This design was run with modified .lib files in place of the original ASAP7 PDK's. Gate delays, capacitances and power were changed (see the excerpt below), so these are not the results of the original ASAP7. The PDK's .lef, .gds and wire RC files are unchanged.

`config.mk`:
```
export PLATFORM = asap7
export DESIGN_NAME = tlc_phase_sequencer
export DESIGN_NICKNAME = d
export VERILOG_FILES = /design/src/rtl/tlc_pkg.sv /design/src/rtl/tlc_rr_select.sv /design/src/rtl/tlc_phase_sequencer.sv
export SDC_FILE = /design/constraint.sdc
export NUM_CORES = 1
export LEC_CHECK = 0
export BUFFER_PORTS_ARGS = -buffer_cell BUFx2_ASAP7_75t_R
export CAP_MARGIN = 20
export CORE_MARGIN = 0.5
export CORE_UTILIZATION = 52
export CORNER = TC
export CTS_CLUSTER_SIZE = 24
export DETAILED_ROUTE_END_ITERATION = 10
export PLACE_DENSITY_LB_ADDON = 0.08
export SLEW_MARGIN = 20
export SYNTH_ARGS = -nofsm -noshare
export SYNTH_HDL_FRONTEND = slang
export SYNTH_SLANG_ARGS = --single-unit
export TC_NLDM_LIB_FILES = /design/modified/asap7sc7p5t_AO_RVT_TT_nldm_211120.lib /design/modified/asap7sc7p5t_INVBUF_RVT_TT_nldm_220122.lib /design/modified/asap7sc7p5t_OA_RVT_TT_nldm_211120.lib /design/modified/asap7sc7p5t_SIMPLE_RVT_TT_nldm_211120.lib /design/modified/asap7sc7p5t_SEQ_RVT_TT_nldm_220123.lib
```
`constraint.sdc`:
```
# times in ps, capacitances in fF
create_clock -name clk -period 700 [get_ports clk]
set_input_delay 140 -clock clk [delete_from_list [all_inputs] [get_ports clk]]
set_output_delay 140 -clock clk [all_outputs]
set_load 5 [all_outputs]
```
`src/rtl/tlc_pkg.sv`:
```
// Shared types and phase encoding for the traffic-light phase sequencer.
package tlc_pkg;

    localparam int NUM_APPROACH = 4;

    typedef logic [1:0] approach_t;

    typedef enum logic [1:0] {
        PH_GREEN  = 2'b00,
        PH_YELLOW = 2'b01,
        PH_ALLRED = 2'b10
    } phase_e;

endpackage

```
`src/rtl/tlc_rr_select.sv`:
```
// Round-robin next-approach picker: first requesting approach after the
// current one, wrapping to the current one last; plain rotation if nobody asks.
module tlc_rr_select
    import tlc_pkg::*;
(
    input  approach_t                i_state,
    input  logic [NUM_APPROACH-1:0]  i_demand,
    output approach_t                o_next
);

    always_comb begin
        // NOTE: o_next gets a default before the loop so no path leaves it unassigned (no latch).
        o_next = i_state + approach_t'(1);
        // Scan from lowest to highest priority so the nearest requester wins.
        for (int k = NUM_APPROACH; k >= 1; k--) begin
            if (i_demand[i_state + approach_t'(k)]) begin
                o_next = i_state + approach_t'(k);
            end
        end
    end

endmodule

```
`src/rtl/tlc_phase_sequencer.sv`:
```
// Tick-timed GREEN/YELLOW/ALL-RED sequencer driving the lamp decoder's approach index.
// Optional emergency preemption is compiled in with `define TLC_PREEMPT_EN.
module tlc_phase_sequencer
    import tlc_pkg::*;
#(
    parameter int T_GREEN  = 20,
    parameter int T_YELLOW = 4,
    parameter int T_ALLRED = 2,
    parameter int CNT_W    = 8
)(
    input  logic                     clk,
    input  logic                     reset,
    input  logic                     tick,
    input  logic [NUM_APPROACH-1:0]  demand,
    output logic [1:0]               state,
    output logic [1:0]               phase,
    output logic                     phase_start,
    output logic [CNT_W-1:0]         remaining
`ifdef TLC_PREEMPT_EN
    ,
    input  logic                     preempt,
    input  logic [1:0]               preempt_dir,
    output logic                     preempt_active
`endif
);

    localparam logic [CNT_W-1:0] L_GREEN  = CNT_W'(T_GREEN  - 1);
    localparam logic [CNT_W-1:0] L_YELLOW = CNT_W'(T_YELLOW - 1);
    localparam logic [CNT_W-1:0] L_ALLRED = CNT_W'(T_ALLRED - 1);

    approach_t         r_state;
    phase_e            r_phase;
    logic              r_phase_start;
    logic [CNT_W-1:0]  r_remaining;

    approach_t         w_next;
    approach_t         w_target;
    logic              w_other_req;

    tlc_rr_select u_rr_select (
        .i_state  (r_state),
        .i_demand (demand),
        .o_next   (w_next)
    );

    // The picker returns a requesting approach other than the current one
    // exactly when someone else is waiting.
    assign w_other_req = (w_next != r_state) && demand[w_next];

`ifdef TLC_PREEMPT_EN
    logic r_preempt_active;
    assign w_target       = preempt ? preempt_dir : w_next;
    assign preempt_active = r_preempt_active;
`else
    assign w_target = w_next;
`endif

    // NOTE: all state uses non-blocking assignments so every register samples pre-edge values.
    always_ff @(posedge clk or negedge reset) begin
        if (!reset) begin
            r_state       <= 2'b11;
            r_phase       <= PH_ALLRED;
            r_remaining   <= L_ALLRED;
            r_phase_start <= 1'b0;
`ifdef TLC_PREEMPT_EN
            r_preempt_active <= 1'b0;
`endif
        end else begin
            r_phase_start <= 1'b0;
`ifdef TLC_PREEMPT_EN
            r_preempt_active <= preempt;
            // Preemption acts every clock; yellow and all-red still run their full time.
            if (preempt && (r_phase == PH_GREEN)) begin
                if (r_state == preempt_dir) begin
                    r_remaining <= L_GREEN;
                end else begin
                    r_phase       <= PH_YELLOW;
                    r_remaining   <= L_YELLOW;
                    r_phase_start <= 1'b1;
                end
            end else if (tick) begin
`else
            if (tick) begin
`endif
                if (r_remaining != '0) begin
                    r_remaining <= r_remaining - CNT_W'(1);
                end else begin
                    case (r_phase)
                        PH_GREEN: begin
                            if (w_other_req) begin
                                r_phase       <= PH_YELLOW;
                                r_remaining   <= L_YELLOW;
                                r_phase_start <= 1'b1;
                            end else begin
                                r_remaining   <= L_GREEN;
                            end
                        end
                        PH_YELLOW: begin
                            r_phase       <= PH_ALLRED;
                            r_remaining   <= L_ALLRED;
                            r_phase_start <= 1'b1;
                        end
                        PH_ALLRED: begin
                            r_state       <= w_target;
                            r_phase       <= PH_GREEN;
                            r_remaining   <= L_GREEN;
                            r_phase_start <= 1'b1;
                        end
                        default: begin
                            r_phase       <= PH_ALLRED;
                            r_remaining   <= L_ALLRED;
                            r_phase_start <= 1'b1;
                        end
                    endcase
                end
            end
        end
    end

    assign state       = r_state;
    assign phase       = r_phase;
    assign phase_start = r_phase_start;
    assign remaining   = r_remaining;

endmodule
```
`asap7_excerpts/config.mk`:
```
# Some lines of asap7/config.mk
# The design's config.mk overrides what is set with ?=.
export DONT_USE_CELLS          = *x1p*_ASAP7* *xp*_ASAP7*
export DONT_USE_CELLS          += SDF* ICG*
export MIN_ROUTING_LAYER       ?= M2
export MIN_CLK_ROUTING_LAYER   ?= M4
export MAX_ROUTING_LAYER       ?= M7
```
`asap7_excerpts/tech.lef`:
```
# Some lines of asap7/lef/asap7_tech_1x_201209.lef
LAYER M2
  TYPE ROUTING ;
  DIRECTION HORIZONTAL ;
  WIDTH 0.018 ;
  PITCH 0.045 0.036 ;
END M2
LAYER M3
  TYPE ROUTING ;
  DIRECTION VERTICAL ;
  PITCH 0.036 ;
  WIDTH 0.018 ;
END M3
LAYER M4
  TYPE ROUTING ;
  DIRECTION HORIZONTAL ;
  PITCH 0.048 ;
  WIDTH 0.024 ;
END M4
LAYER M5
  TYPE ROUTING ;
  DIRECTION VERTICAL ;
  PITCH 0.048 ;
  WIDTH 0.024 ;
END M5
LAYER M6
  TYPE ROUTING ;
  DIRECTION HORIZONTAL ;
  PITCH 0.064 ;
  WIDTH 0.032 ;
END M6
LAYER M7
  TYPE ROUTING ;
  DIRECTION VERTICAL ;
  PITCH 0.064 ;
  WIDTH 0.032 ;
  TYPE ROUTING ;
  DIRECTION VERTICAL ;
END M7
# Some lines of asap7/lef/asap7sc7p5t_28_R_1x_220121a.lef
SITE asap7sc7p5t
  CLASS CORE ;
  SIZE 0.054 BY 0.270 ;
END asap7sc7p5t
```
`asap7_excerpts/setRC.tcl`:
```
# Some lines of asap7/setRC.tcl
# kohm/um and fF/um, for estimates until the routed wires are extracted.
set_layer_rc -layer M2 -resistance 4.62311E-02 -capacitance 1.84542E-01
set_layer_rc -layer M3 -resistance 3.63251E-02 -capacitance 1.53955E-01
set_layer_rc -layer M4 -resistance 2.03083E-02 -capacitance 1.89434E-01
set_layer_rc -layer M5 -resistance 1.93005E-02 -capacitance 1.71593E-01
set_layer_rc -layer M6 -resistance 1.18619E-02 -capacitance 1.76146E-01
set_layer_rc -layer M7 -resistance 1.25311E-02 -capacitance 1.47030E-01
set_wire_rc -signal -resistance 3.23151E-02 -capacitance 1.73323E-01
set_wire_rc -clock -resistance 5.13971E-02 -capacitance 1.44549E-01
```
`asap7_excerpts/modified/cells.lib`:
```
/* modified .lib (not the original values) */
/* Excerpt of the modified library that the flow read. Cells: for some kinds of gate, the type with
   the most instances after synthesis of the first run. Some cells of the worst setup path after
   layout of the first run are included. Delay tables are given for some arcs of that path, cut to
   the rows and columns near its slews and loads. Further tables are examples, with their first few
   index points only. Units and nominal conditions, the same in each file, are given once.
   Everything else is left out. */
/* /design/modified/asap7sc7p5t_AO_RVT_TT_nldm_211120.lib (modified) */
library (asap7sc7p5t_AO_RVT_TT_nldm_211120) {
  delay_model : table_lookup;
  capacitive_load_unit (1,ff);
  leakage_power_unit : "1pW";
  time_unit : "1ps";
  voltage_unit : "1V";
  nom_voltage : 0.7;
  lu_table_template (delay_template_7x7_x1) {
    variable_1 : input_net_transition;
    variable_2 : total_output_net_capacitance;
  }
  cell (AO21x1_ASAP7_75t_R) {
    area : 0.08748;
    leakage_power () {
      value : 110.413;
    }
    pin (Y) {
      direction : output;
      function : "(A1 * A2) + (B)";
      timing () {
        related_pin : "A1";
        timing_sense : positive_unate;
        timing_type : combinational;
        cell_rise (delay_template_7x7_x1) {
          index_1 ("5, 10, 20");
          index_2 ("0.72, 1.44");
          values ( \
            "16.8285, 20.1315", \
            "17.9467, 21.2481", \
            "20.0007, 23.3056" \
          );
        }
      }
    }
    pin (A1) {
      direction : input;
      capacitance : 0.683911;
    }
    pin (A2) {
      direction : input;
      capacitance : 0.701125;
    }
    pin (B) {
      direction : input;
      capacitance : 0.702007;
    }
  }
}
/* /design/modified/asap7sc7p5t_INVBUF_RVT_TT_nldm_220122.lib (modified) */
library (asap7sc7p5t_INVBUF_RVT_TT_nldm_211120) {
  lu_table_template (delay_template_7x7_x1) {
    variable_1 : input_net_transition;
    variable_2 : total_output_net_capacitance;
  }
  power_lut_template (power_template_7x7_x1) {
    variable_1 : input_transition_time;
    variable_2 : total_output_net_capacitance;
  }
  cell (BUFx2_ASAP7_75t_R) {
    area : 0.0729;
    leakage_power () {
      value : 99.591;
    }
    pin (Y) {
      direction : output;
      function : "A";
      timing () {
        related_pin : "A";
        timing_sense : positive_unate;
        timing_type : combinational;
        cell_rise (delay_template_7x7_x1) {
          index_1 ("40, 80");
          index_2 ("1.44, 2.88, 5.76, 11.52");
          values ( \
            "39.5096, 44.3872, 53.0857, 69.608", \
            "50.015, 55.0378, 63.7995, 80.4105" \
          );
        }
      }
    }
    pin (A) {
      direction : input;
      capacitance : 0.715934;
    }
  }
  cell (INVx1_ASAP7_75t_R) {
    area : 0.04374;
    leakage_power () {
      value : 64.9717;
    }
    pin (Y) {
      direction : output;
      function : "!A";
      timing () {
        related_pin : "A";
        timing_sense : negative_unate;
        timing_type : combinational;
        cell_rise (delay_template_7x7_x1) {
          index_1 ("80, 160");
          index_2 ("1.44, 2.88, 5.76, 11.52");
          values ( \
            "34.8729, 48.0385, 67.3563, 96.662", \
            "47.4978, 65.7956, 92.7158, 131.564" \
          );
        }
      }
      internal_power () {
        related_pin : "A";
        rise_power (power_template_7x7_x1) {
          index_1 ("5, 10, 20");
          index_2 ("0.72, 1.44, 2.88");
          values ( \
            "0.115497, 0.118519, 0.120561", \
            "0.110425, 0.113276, 0.114149", \
            "0.108647, 0.110449, 0.114031" \
          );
        }
      }
    }
    pin (A) {
      direction : input;
      capacitance : 0.787309;
    }
  }
}
/* /design/modified/asap7sc7p5t_OA_RVT_TT_nldm_211120.lib (modified) */
library (asap7sc7p5t_OA_RVT_TT_nldm_211120) {
  lu_table_template (delay_template_7x7_x1) {
    variable_1 : input_net_transition;
    variable_2 : total_output_net_capacitance;
  }
  cell (OA21x2_ASAP7_75t_R) {
    area : 0.10206;
    leakage_power () {
      value : 216.943;
    }
    pin (Y) {
      direction : output;
      function : "(A1 * B) + (A2 * B)";
      timing () {
        related_pin : "A1";
        timing_sense : positive_unate;
        timing_type : combinational;
        cell_rise (delay_template_7x7_x1) {
          index_1 ("5, 10");
          index_2 ("1.44, 2.88");
          values ( \
            "31.5524, 37.0691", \
            "33.8274, 39.3404" \
          );
        }
      }
    }
    pin (A1) {
      direction : input;
      capacitance : 0.549137;
    }
    pin (A2) {
      direction : input;
      capacitance : 0.579042;
    }
    pin (B) {
      direction : input;
      capacitance : 0.566927;
    }
  }
}
/* /design/modified/asap7sc7p5t_SIMPLE_RVT_TT_nldm_211120.lib (modified) */
library (asap7sc7p5t_SIMPLE_RVT_TT_nldm_211120) {
  lu_table_template (delay_template_7x7_x1) {
    variable_1 : input_net_transition;
    variable_2 : total_output_net_capacitance;
  }
  power_lut_template (power_template_7x7_x1) {
    variable_1 : input_transition_time;
    variable_2 : total_output_net_capacitance;
  }
  cell (AND3x1_ASAP7_75t_R) {
    area : 0.08748;
    leakage_power () {
      value : 69.5244;
    }
    pin (Y) {
      direction : output;
      function : "(A * B * C)";
      timing () {
        related_pin : "A";
        timing_sense : positive_unate;
        timing_type : combinational;
        cell_rise (delay_template_7x7_x1) {
          index_1 ("5, 10");
          index_2 ("0.72, 1.44, 2.88");
          values ( \
            "33.7309, 39.5558, 49.5175", \
            "35.7265, 41.6242, 51.4714" \
          );
        }
      }
      internal_power () {
        related_pin : "C";
        rise_power (power_template_7x7_x1) {
          index_1 ("5, 10");
          index_2 ("0.72, 1.44");
          values ( \
            "0.111534, 0.116399", \
            "0.107866, 0.112508" \
          );
        }
      }
    }
    pin (A) {
      direction : input;
      capacitance : 0.542575;
    }
    pin (B) {
      direction : input;
      capacitance : 0.508774;
    }
    pin (C) {
      direction : input;
      capacitance : 0.508107;
    }
  }
  cell (NAND2x1_ASAP7_75t_R) {
    area : 0.08748;
    leakage_power () {
      value : 115.869;
    }
    pin (Y) {
      direction : output;
      function : "(!A) + (!B)";
      timing () {
        related_pin : "A";
        timing_sense : negative_unate;
        timing_type : combinational;
        cell_rise (delay_template_7x7_x1) {
          index_1 ("5, 10");
          index_2 ("0.72, 1.44, 2.88");
          values ( \
            "17.9524, 23.0804, 33.0824", \
            "20.92, 26.2164, 36.185" \
          );
        }
      }
    }
    pin (A) {
      direction : input;
      capacitance : 1.16842;
    }
    pin (B) {
      direction : input;
      capacitance : 1.16859;
    }
  }
  cell (NOR2x1_ASAP7_75t_R) {
    area : 0.08748;
    leakage_power () {
      value : 88.6278;
    }
    pin (Y) {
      direction : output;
      function : "(!A * !B)";
      timing () {
        related_pin : "A";
        timing_sense : negative_unate;
        timing_type : combinational;
        cell_rise (delay_template_7x7_x1) {
          index_1 ("5, 10");
          index_2 ("0.72, 1.44");
          values ( \
            "14.2441, 18.55", \
            "16.5517, 20.8917" \
          );
        }
      }
    }
    pin (A) {
      direction : input;
      capacitance : 0.981333;
    }
    pin (B) {
      direction : input;
      capacitance : 0.996836;
    }
  }
  cell (OR4x1_ASAP7_75t_R) {
    area : 0.10206;
    leakage_power () {
      value : 61.2906;
    }
    pin (Y) {
      direction : output;
      function : "(A) + (B) + (C) + (D)";
      timing () {
        related_pin : "A";
        timing_sense : positive_unate;
        timing_type : combinational;
        cell_rise (delay_template_7x7_x1) {
          index_1 ("5, 10");
          index_2 ("0.72, 1.44, 2.88");
          values ( \
            "21.1895, 26.0027, 35.1448", \
            "23.8505, 28.6409, 37.7915" \
          );
        }
      }
    }
    pin (A) {
      direction : input;
      capacitance : 0.769066;
    }
    pin (B) {
      direction : input;
      capacitance : 0.711893;
    }
    pin (C) {
      direction : input;
      capacitance : 0.706632;
    }
    pin (D) {
      direction : input;
      capacitance : 0.731729;
    }
  }
  cell (TIEHIx1_ASAP7_75t_R) {
    area : 0.04374;
    leakage_power () {
      value : 0.675161;
    }
    pin (H) {
      direction : output;
      function : "1";
    }
  }
  cell (XNOR2x2_ASAP7_75t_R) {
    area : 0.16038;
    leakage_power () {
      value : 191.595;
    }
    pin (Y) {
      direction : output;
      function : "(A * B) + (!A * !B)";
      timing () {
        related_pin : "A";
        timing_sense : positive_unate;
        timing_type : combinational;
        when : "B";
        cell_rise (delay_template_7x7_x1) {
          index_1 ("5, 10, 20");
          index_2 ("1.44, 2.88, 5.76");
          values ( \
            "26.1426, 30.5545, 38.1312", \
            "27.521, 31.9323, 39.5105", \
            "30.2048, 34.6016, 42.1516" \
          );
        }
      }
    }
    pin (A) {
      direction : input;
      capacitance : 1.25472;
    }
    pin (B) {
      direction : input;
      capacitance : 1.21305;
    }
  }
}
/* /design/modified/asap7sc7p5t_SEQ_RVT_TT_nldm_220123.lib (modified) */
library (asap7sc7p5t_SEQ_RVT_TT_nldm_220123) {
  lu_table_template (delay_template_7x7) {
    variable_1 : input_net_transition;
    variable_2 : total_output_net_capacitance;
  }
  power_lut_template (passive_power_template_7x1) {
    variable_1 : input_transition_time;
  }
  cell (DFFASRHQNx1_ASAP7_75t_R) {
    area : 0.37908;
    leakage_power () {
      value : 282.784;
    }
    pin (QN) {
      direction : output;
      function : "IQN";
      timing () {
        related_pin : "CLK";
        timing_sense : non_unate;
        timing_type : rising_edge;
        cell_fall (delay_template_7x7) {
          index_1 ("20, 40, 80");
          index_2 ("2.88, 5.76, 11.52");
          values ( \
            "75.9215, 90.0246, 112.727", \
            "81.8726, 95.9799, 118.698", \
            "90.5044, 104.616, 127.338" \
          );
        }
      }
    }
    pin (CLK) {
      direction : input;
      capacitance : 0.449012;
      internal_power () {
        when : "(!D * !RESETN * !SETN * !QN)";
        rise_power (passive_power_template_7x1) {
          index_1 ("5, 10, 20");
          values ( \
            "0.248323, 0.24562, 0.241082" \
          );
        }
      }
    }
    pin (D) {
      direction : input;
      capacitance : 0.544829;
    }
    pin (RESETN) {
      direction : input;
      capacitance : 0.717596;
    }
    pin (SETN) {
      direction : input;
      capacitance : 1.04707;
    }
    ff (IQN,IQNN) {
      clear : "!SETN";
      clocked_on : "CLK";
      next_state : "!D";
      preset : "!RESETN";
    }
  }
}
```
Results with the modified .lib:
The excerpt's cells in the synthesized netlist of the first run
{ "synth_cells_by_type": {"columns": ["cell_type", "count", "total_area_um2"], "rows": [
  ["INVx1", 17, 0.744],
  ["DFFASRHQNx1", 13, 4.928],
  ["AND3x1", 9, 0.787],
  ["NOR2x1", 7, 0.612],
  ["OA21x2", 6, 0.612],
  ["AO21x1", 6, 0.525],
  ["XNOR2x2", 4, 0.642],
  ["NAND2x1", 3, 0.262],
  ["OR4x1", 2, 0.204],
  ["BUFx2", 1, 0.073],
  ["TIEHIx1", 1, 0.044],
  ["other types (14)", 26, 3.149],
  ["total", 95, 12.583]
]} }

Cell delays on the worst setup path of the routed design of the first run
With extracted wires. A load is pins plus wire; the timer also models wire resistance, so a delay can differ from the table's value at that load.
{ "layout_path_start": {"kind": "register -> output", "launch_clk_at_ps": 62.2} }
{ "layout_path_arcs": {"columns": ["cell_type", "pins", "edges", "wire_delay_in_ps", "input_slew_ps", "load_fF", "arc_delay_ps", "t_out_ps"], "rows": [
  ["DFFASRHQNx1", "CLK->QN", "rise->fall", 0.0, 32.5, 8.90, 105.2, 167.5],
  ["INVx1", "A->Y", "fall->rise", 0.7, 85.1, 4.86, 62.4, 230.6],
  ["BUFx2", "A->Y", "rise->rise", 0.2, 79.4, 5.12, 61.5, 292.3]
]} }
{ "layout_path_end": {"arrival_time_ps": 292.7, "required_ps": 560.0, "path_slack_ps": 267.3} }

Results with the modified .lib:
==> results of run 1 <==
==> flip-flops by register name (all words and copies together), names as in the netlist <==
| name | cells |
|---|---|
| state | 2 |
| phase_start | 1 |
| remaining | 8 |
| phase | 2 |
==> logic make-up after synthesis <==
group | Yosys count | synth area share (%)
AOI/OAI and AO/OA | 23 | 19.7
other | 1 | 0.348
and+or+nand+nor | 35 | 27.8
buffers and inverters | 18 | 6.49
xor gates and xnor gates | 5 | 6.49
DFF | 13 | 39.2
==> routing by layer <==
layer / vias up / part of all wire [%] / track usage, %
M5: 0 / 3.4 / 2.90
M4: 17 / 5.9 / 2.69
M7: - / 0 / 0
M3: 38 / 46 / 13.8
M2: 503 / 44 / 21.7
M1: 371 / - / -
M6: 0 / 0 / 0
==> per-stage QoR <==
step | cell area, sq um | setup WS, ps | cells | hold WS, ps
global placement | 15.5 | 259 | 161 | 76.9
CTS | 15.8 | 268 | 165 | 75.3
detailed placement | 15.5 | 254 | 161 | 76.6
floorplan | 13.1 | 302 | 107 | 71.6
global route | 15.8 | 256 | 165 | 78.3
finish | 15.8 | 267 | 165 | 74.9
==> power by group through the flow <==
stage / clock network (mW) / registers, mW / logic (mW)
after global routing: 0.0136 / 0.0419 / 0.0648
after floorplan: 0 / 0.0394 / 0.0513
after global placement: 0 / 0.0414 / 0.0620
after detailed placement: 0 / 0.0420 / 0.0625
after CTS: 0.0129 / 0.0412 / 0.0627
final: 0.0125 / 0.0411 / 0.0624
==> final cells by class <==
cell class	instances	area (sq um)	share of cell area (%)
clock buffer	4	0.292	1.85
inverter	17	0.744	4.72
multi-input combinational	63	6.79	43.1
sequential	13	4.93	31.3
tap	36	1.05	6.66
tie	13	0.569	3.61
timing repair buffer	19	1.39	8.79
==> layout by cell type, fill, tap and decap left out, drive strengths merged <==
cell,n
BUF,23
INV,17
DFFASRHQN,13
TIEHI,13
AND3,10
NOR2,7
OA21,6
AND2,6
AO21,6
XNOR2,5
AOI21,4
NAND2,4
OR4,2
OR3,2
OAI21,2
AND4,2
AO22,2
AND5,1
AO32,1
OA211,1
OR2,1
OA22,1
==> path summary, 6_finish.rpt <==
kind	cells after the start	to	from
max	2	state[0]	state[0]
min	1	remaining[7]	remaining[7]
max reg2reg	5	state[0]	state[0]
min reg2reg	1	remaining[7]	remaining[7]
max in group asynchronous	1	phase[1]	reset
min in group asynchronous	1	remaining[7]	reset
==> worst register-to-register path, stage by stage (launching register included) <==
cell and delay (ps):
DFFASRHQNx1 106, INVx1 58, AND3x1 50, OA21x2 38, OR4x1 72, XNOR2x1 20
==> impl_metrics.yaml, run 1 <==
synthesis:
  synthTopCellsByArea: "DFFASRHQNx1, AND3x1, INVx1, XNOR2x2, NOR2x1"
  synthFlopType: "DFFASRHQNx1"
  synth_cell_types: 25
  synthArstFlopShare_pct: 100
  synth_top_cells_by_count: "INVx1, DFFASRHQNx1, AND3x1"
  synth_cells: 95
  yosysWarnings: 1
  ys_ff_latch: 13
  syn_area_per_cell_sq_um: 0.132
  synth_most_common_cell: "INVx1"
  synth_top_area_share_pct: 39.2
  synth_top_area_cell: "DFFASRHQNx1"
  synth_area_sq_um: 12.6
  ys_seq_area_share_pct: 39.2
clock_network:
  ctsHoldBuffers: 0
  cts_resized: 0
  cts_buffers: 3
  root_buffer: "BUFx2"
  cts_buffer_depth: 2
  cts_setup_buffers: 0
  cts.reportedPaths.clkPinSlew_ps: 34
  htree_num_levels: 1
  cts_tree: "done"
  clk_latency_ps: 63
  cts_sinks: 13
global_routing:
  grt_pass1_wl_um: 356
  overflow: 0
  grt_use_total_pct: 8.22
  grt_pass1_vias: 821
  grt_max_degree: 14
worst_setup_path:
  worstPathRequired_ps: 560
  regToRegSetupSlack_ps: 340
  critPathMaxStageDelay_ps: 105
  crit_chain: "INVx1 -> BUFx2"
  crit_fanout: 11
  crit_family: "buffers and inverters"
  critPathLaunchType: "register"
  cp_num_buf_inv: 2
  slowest_stage: "DFFASRHQNx1"
  cp.arrival_ps: 293
  crit_type: "register to output port"
  end_kind: "output port"
floorplan:
  fp.dieH_um: 5.92
  rows: 18
  fp.dieArea_sq_um: 35.0
  ios: 20
  core_area_sq_um: 23.6
  start_util_pct: 53.3
  die_width_um: 5.92
timing:
  clock_skew_ps: 4.57
  rsz0062_at_grt: "no"
  clock.fmax_ghz: 2.31
  finalSetupViolations: 0
  hold_violations: 0
  setup_tns_ps: 0
  tightest_slew_ps: 100
  period_share_pct: 61.8
  drv_slew: 0
  slew_headroom_pct: 68.7
  min_period_ps: 433
routing:
  drt_pass1_iterations: 2
  drt_iter0_drc: 21
  wl_m4_um: 12
  route.detailed.drc: 0
  antenna_left: 0
  drt-wirelength-per-cell_um: 1.23
  via_per_inst: 5.63
  finalWirelength_um: 203
  m3_length_um: 93
  wl_m2_um: 90
  via_count: 929
job:
  max_cap_viol_count: 0
cells_and_area:
  antenna_cells: 0
  fillers: 142
  fin_nets: 137
  utilization_pct: 66.7
  drive_gt1_share_pct: 34.9
  syn_to_final_growth_pct: 25.3
power:
  p_total_mw: 0.116
  p_seq_share_pct: 35.4
  p_switching_mw: 0.0535
  clock_power_share_pct: 10.8
  sw_frac_of_total_pct: 46.1
  p_leak_nw: 9.88
  intPower_mw: 0.0625
  p_per_area_mw_per_mm2: 7360
  vdd_drop_max_mv: 4.36
  pwr-share-comb_pct: 53.8
placement:
  port_buffers: 19
  hpwl_um: 163
  gp_congestion: 0.506
min_path:
  hold_class: "register to register"
outcome:
  status: "complete, no violations"
Note: power is estimated with default switching activity, not from simulation.
==> run 2, diff against run 1 <==
ABC_AREA = 1   (was not set)
clock period = 445 ps   (was 700 ps; I/O delays follow)
Results with the modified .lib:
==> impl_metrics.yaml, run 2 <==
outcome:
  status: "complete, but fails checks"
  violations: "setup timing"
clock_network:
  clk_latency_ps: 63
  cts_sinks: 13
  ctsHoldBuffers: 0
  cts_buffer_depth: 2
  root_buffer: "BUFx2"
  cts.reportedPaths.clkPinSlew_ps: 32
  cts_buffers: 3
  cts_tree: "done"
  htree_num_levels: 1
synthesis:
  syn_area_per_cell_sq_um: 0.125
  synth_top_area_share_pct: 33.7
  synth_top_cells_by_count: "INVx1, AO21x1, AOI21x1"
  synth_cell_types: 22
  synth_top_area_cell: "DFFASRHQNx1"
  synthTopCellsByArea: "DFFASRHQNx1, AOI21x1, AO21x1, INVx1, NAND2x1"
  ys_seq_area_share_pct: 33.7
  synth_cells: 117
  synth_area_sq_um: 14.6
  synth_most_common_cell: "INVx1"
  synthFlopType: "DFFASRHQNx1"
  yosysWarnings: 1
  ys_ff_latch: 13
  synthArstFlopShare_pct: 100
timing:
  clock_skew_ps: 4.23
  hold_slack_ps: 33.1
  drv_slew: 0
  slew_headroom_pct: 72.8
  setup_ws_ps: -5.01
  finalSetupViolations: 1
  rsz0062_at_grt: "yes"
  tightest_slew_ps: 86.9
  hold_violations: 0
  clock.fmax_ghz: 2.22
  period_share_pct: 101
  min_period_ps: 450
global_routing:
  grt_use_total_pct: 8.82
  grt_pass1_vias: 1137
  overflow: 0
  grt_pass1_wl_um: 458
  grt_max_degree: 14
floorplan:
  start_util_pct: 54.4
  fp.dieH_um: 6.30
  ios: 20
  core_area_sq_um: 26.9
  fp.dieArea_sq_um: 39.7
  die_width_um: 6.30
  rows: 19
power:
  vdd_drop_max_mv: 6.93
  p_leak_nw: 14.0
  clock_power_share_pct: 10.1
  intPower_mw: 0.102
  p_switching_mw: 0.0880
  p_seq_share_pct: 32.9
  sw_frac_of_total_pct: 46.4
  p_per_area_mw_per_mm2: 9920
  pwr-share-comb_pct: 57.0
cells_and_area:
  utilization_pct: 71.2
  mostFrequentLayoutCells: "BUFx2, INVx1, AO21x1"
  layout_commonest_cell: "BUFx2"
  fin_area_sq_um: 19.1
  fin_nets: 173
  syn_to_final_growth_pct: 30.9
  largest_reg_flops: 8
  antenna_cells: 0
  drive_gt1_share_pct: 35.2
routing:
  drt-wirelength-per-cell_um: 1.29
  wl_m2_um: 102
  via_count: 1179
  via_per_inst: 5.81
  route.detailed.drc: 0
  wl_m4_um: 24
  drt_pass1_iterations: 2
  antenna_left: 0
  drt_iter0_drc: 30
  m3_length_um: 125
  finalWirelength_um: 262
placement:
  hpwl_um: 220
  port_buffers: 19
  gp_congestion: 0.573
  dp_slack_ps: -12.3
  placed_area_sq_um: 18.1
job:
  max_cap_viol_count: 0
worst_setup_path:
  startpoint: "state[0]"
  cp.arrival_ps: 492
  end_kind: "register"
  worstReg2RegStart: "state[0]"
  worstPathRequired_ps: 487
  crit_type: "register to register"
  regToRegSetupSlack_ps: -5
  crit_fanout: 5
  worstReg2RegEnd: "phase[1]"
  r2r_cells: 11
  crit_end: "phase[1]"
  critPathLaunchType: "register"
min_path:
  hold_class: "input pin to asynchronous set/reset pin"
[run 2: cell families (layout without fill, tap and decap cells)]
kind of cell / after synthesis / in the layout / share of synthesized area, %
buffers and inverters: 26 / 62 / 9.58
and+or+nand+nor: 30 / 30 / 18.6
xor gates and xnor gates: 5 / 5 / 5.49
DFF: 13 / 13 / 33.7
other: 1 / 13 / 0.299
AOI/OAI and AO/OA: 42 / 42 / 32.3
[run 2: metrics by stage]
stage / power (mW) / TNS (ps) / cells
5_1_grt: 0.196 / -40.9 / 203
6_report: 0.190 / -5.01 / 203
3_5_place_dp: 0.170 / -23.3 / 193
2_1_floorplan: 0.144 / 0 / 129
3_3_place_gp: 0.169 / -1.04 / 193
4_1_cts: 0.190 / -4.29 / 202
[run 2: critical path, stage by stage, from the launching register on]
cell and delay [ps]:
DFFASRHQNx1 94, BUFx6f 47, XNOR2x2 47, AOI21x1 21, NOR2x1 31, AOI21x1 26
NOR2x2 28, XOR2x2 55, AOI21x1 14, AOI21x1 16, AOI21x1 22, OAI21x1 24
[run 2: power by group through the flow]
stage	clock network (mW)	logic [mW]	registers (mW)
4_1_cts	0.0198	0.108	0.0623
6_report	0.0192	0.108	0.0623
2_1_floorplan	0	0.0816	0.0626
3_3_place_gp	0	0.106	0.0632
3_5_place_dp	0	0.107	0.0635
5_1_grt	0.0206	0.112	0.0634
[run 2: area by class of cell]
type | instances | area [sq um]
Clock buffer | 4 | 0.292
Fill cell | 157 | 7.74
Inverter | 23 | 1.04
Multi-Input combinational cell | 77 | 8.35
Sequential cell | 13 | 4.93
Tap cell | 38 | 1.11
Tie cell | 13 | 0.569
Timing Repair Buffer | 35 | 2.84
[run 2: worst min-delay path by stage]
stage                  end  slack, ps  cells after the start
6_report       phase_start         33                      1
3_3_place_gp      phase[1]         76                      1
3_5_place_dp      phase[1]         76                      1
2_1_floorplan     phase[1]         61                      0
4_1_cts        phase_start         32                      1
5_1_grt           phase[0]         30                      1
[run 2: metal layers]
| layer | track usage, % | up-vias | share of wire, % |
|---|---|---|---|
| M7 | 0 | - | 0 |
| M6 | 0 | 0 | 0 |
| M1 | - | 463 | - |
| M5 | 2.34 | 0 | 3.4 |
| M4 | 2.58 | 19 | 9.2 |
| M2 | 21.5 | 628 | 39 |
| M3 | 16.8 | 69 | 48 |
[run 2: repair_timing]
item	4_1_cts	5_1_grt
pin swaps	1	3
endpoints found under the setup margin	3	3
gates resized for setup	1	2
setup buffers	5	1
==> run 3, diff against run 2 <==
--- a/config.mk
+++ b/config.mk
@@ -14,8 +14,11 @@
 export CTS_CLUSTER_SIZE = 24
 export DETAILED_ROUTE_END_ITERATION = 10
+export GPL_ROUTABILITY_DRIVEN = 0
 export PLACE_DENSITY_LB_ADDON = 0.08
 export SLEW_MARGIN = 20
 export SYNTH_ARGS = -nofsm -noshare
 export SYNTH_HDL_FRONTEND = slang
+export SYNTH_HIERARCHICAL = 1
+export SYNTH_MINIMUM_KEEP_SIZE = 0
 export SYNTH_SLANG_ARGS = --single-unit
 export TC_NLDM_LIB_FILES = /design/modified/asap7sc7p5t_AO_RVT_TT_nldm_211120.lib /design/modified/asap7sc7p5t_INVBUF_RVT_TT_nldm_220122.lib /design/modified/asap7sc7p5t_OA_RVT_TT_nldm_211120.lib /design/modified/asap7sc7p5t_SIMPLE_RVT_TT_nldm_211120.lib /design/modified/asap7sc7p5t_SEQ_RVT_TT_nldm_220123.lib
==> constraint.sdc (replaced) <==
# times in ps, capacitances in fF
create_clock -name clk -period 445 [get_ports clk]
set_input_delay 66.75 -clock clk [delete_from_list [all_inputs] [get_ports clk]]
set_output_delay 66.75 -clock clk [all_outputs]
set_load 5 [all_outputs]
Results with the modified .lib:
==> impl_metrics.yaml, run 3 <==
synthesis:
  synthTopCellsByArea: "DFFASRHQNx1, AOI21x1, NAND2x1, INVx1, NOR2x1"
  synthFlopType: "DFFASRHQNx1"
  synth_top_cells_by_count: "INVx1, AOI21x1, DFFASRHQNx1"
  synth_cell_types: 28
  syn_area_per_cell_sq_um: 0.130
  ys_ff_latch: 13
  synth_area_sq_um: 16.2
  synth_top_area_share_pct: 30.5
  synth_most_common_cell: "INVx1"
  synthArstFlopShare_pct: 100
  synth_cells: 124
  ys_seq_area_share_pct: 30.5
  yosysWarnings: 33
  synth_top_area_cell: "DFFASRHQNx1"
routing:
  drt-wirelength-per-cell_um: 1.33
  drt_pass1_iterations: 2
  antenna_left: 0
  via_count: 1178
  via_per_inst: 5.53
  finalWirelength_um: 283
  drt_iter0_drc: 5
  route.detailed.drc: 0
worst_setup_path:
  worstPathRequired_ps: 495
  crit_end: "phase_start"
  crit_fanout: 8
  worstReg2RegStart: "state[0]"
  regToRegSetupSlack_ps: -35
  r2r_cells: 12
  critPathLaunchType: "register"
  startpoint: "state[0]"
  worstReg2RegEnd: "phase_start"
  end_kind: "register"
  crit_type: "register to register"
  cp.arrival_ps: 530
cells_and_area:
  regArea_sq_um: 4.93
  syn_to_final_growth_pct: 29.9
  fin_nets: 181
  mostFrequentLayoutCells: "BUFx2, INVx1, AOI21x1"
  fillers: 157
  antenna_cells: 0
  multiInputGateArea_sq_um: 9.89
  layout_commonest_cell: "BUFx2"
  drive_gt1_share_pct: 43.4
  largest_reg_flops: 8
timing:
  setup_tns_ps: -76.1
  clock_skew_ps: 4.81
  period_share_pct: 108
  slew_headroom_pct: 68.7
  hold_violations: 0
  rsz0062_at_grt: "yes"
  min_period_ps: 480
  setup_ws_ps: -34.8
  finalSetupViolations: 3
  tightest_slew_ps: 100
  drv_slew: 0
  clock.fmax_ghz: 2.08
global_routing:
  overflow: 0
  grt_max_degree: 14
  grt_use_total_pct: 9.08
  grt_pass1_vias: 1156
  grt_pass1_wl_um: 484
clock_network:
  clk_latency_ps: 65
  ctsHoldBuffers: 0
  cts_sinks: 13
  cts_tree: "done"
  cts.reportedPaths.clkPinSlew_ps: 35
  htree_num_levels: 1
  cts_buffers: 3
  root_buffer: "BUFx2"
  cts_buffer_depth: 2
floorplan:
  die_width_um: 6.58
  core_area_sq_um: 29.7
  fp.dieArea_sq_um: 43.2
  ios: 20
  fp.dieH_um: 6.58
  rows: 20
  start_util_pct: 54.4
power:
  vdd_drop_max_mv: 4.26
  p_leak_nw: 15.1
  p_per_area_mw_per_mm2: 10300
  p_total_mw: 0.217
outcome:
  violations: "setup timing"
  status: "complete, but fails checks"
job:
  max_cap_viol_count: 0
placement:
  dp_slack_ps: -48.2
  hpwl_um: 237
  port_buffers: 19
min_path:
  hold_class: "input pin to asynchronous set/reset pin"
-- run 3: repair_timing --
action                                  CTS  global route
gates cloned                              0             0
resized for setup                         2             0
setup buffers                             1             0
endpoints found under the setup margin    3             3
pin swaps                                 5             1
-- run 3: kinds of logic after synthesis --
| family | after synthesis | synth area share, % |
|---|---|---|
| other cells | 1 | 0.271 |
| buf+inv | 26 | 9.92 |
| compound gates | 35 | 25.5 |
| flops | 13 | 30.5 |
| xor+xnor | 7 | 6.94 |
| simple gates | 42 | 26.9 |
-- run 3: how the worst min path moves through the flow --
stage	depth (start not counted)	slack [ps]	from	to
global route	1	9	reset	phase_start
finish	1	10	reset	remaining[1]
floorplan	0	39	reset	phase[1]
CTS	1	11	reset	phase[0]
detailed placement	1	76	phase[0]	phase[1]
global placement	1	75	phase[0]	phase[1]
-- run 3: where the power goes --
group / internal (mW) / leakage [nW] / switching [mW]
Clock: 0.00847 / 0.199 / 0.0117
Sequential: 0.0419 / 2.08 / 0.0224
Combinational: 0.0594 / 12.8 / 0.0728
-- run 3: through the flow --
step                      util [%]  instances  cell area [sq um]  hold slack (ps)
after CTS                     70.6        213               21.0             11.0
after global placement        69.1        208               20.6             74.8
after floorplan                  -        136               17.0             38.7
final                         70.6        213               21.0             10.2
after global routing          70.6        213               21.0             8.53
after detailed placement      69.1        208               20.6             76.4
-- run 3: layout make-up --
type / instances / share of cell area, %
Multi-Input combinational cell: 84 / 47.1
Timing Repair Buffer: 36 / 14.2
Inverter: 23 / 5.62
Tie cell: 13 / 2.71
Tap cell: 40 / 5.55
Clock buffer: 4 / 1.39
Sequential cell: 13 / 23.5
-- run 3: per-layer routing --
layer | GRT usage (%) | vias to the layer above | wire length [um]
M7 | 0 | - | 0
M6 | 0 | 0 | 0
M3 | 20.8 | 51 | 158
M5 | 2.34 | 0 | 8
M1 | - | 481 | -
M2 | 17.9 | 629 | 98
M4 | 2.78 | 17 | 17
-- run 3: worst max-delay path: stages, from the launching register on --
cell and delay (ps):
DFFASRHQNx1 83, INVx4 40, XOR2x2 72, AOI21x1 23
AOI21x1 19, AOI21x1 12, NOR2x1 19, XOR2x2 43
INVx2 19, OA21x2 38, AOI22x1 13, OAI21x1 37
AND2x2 42
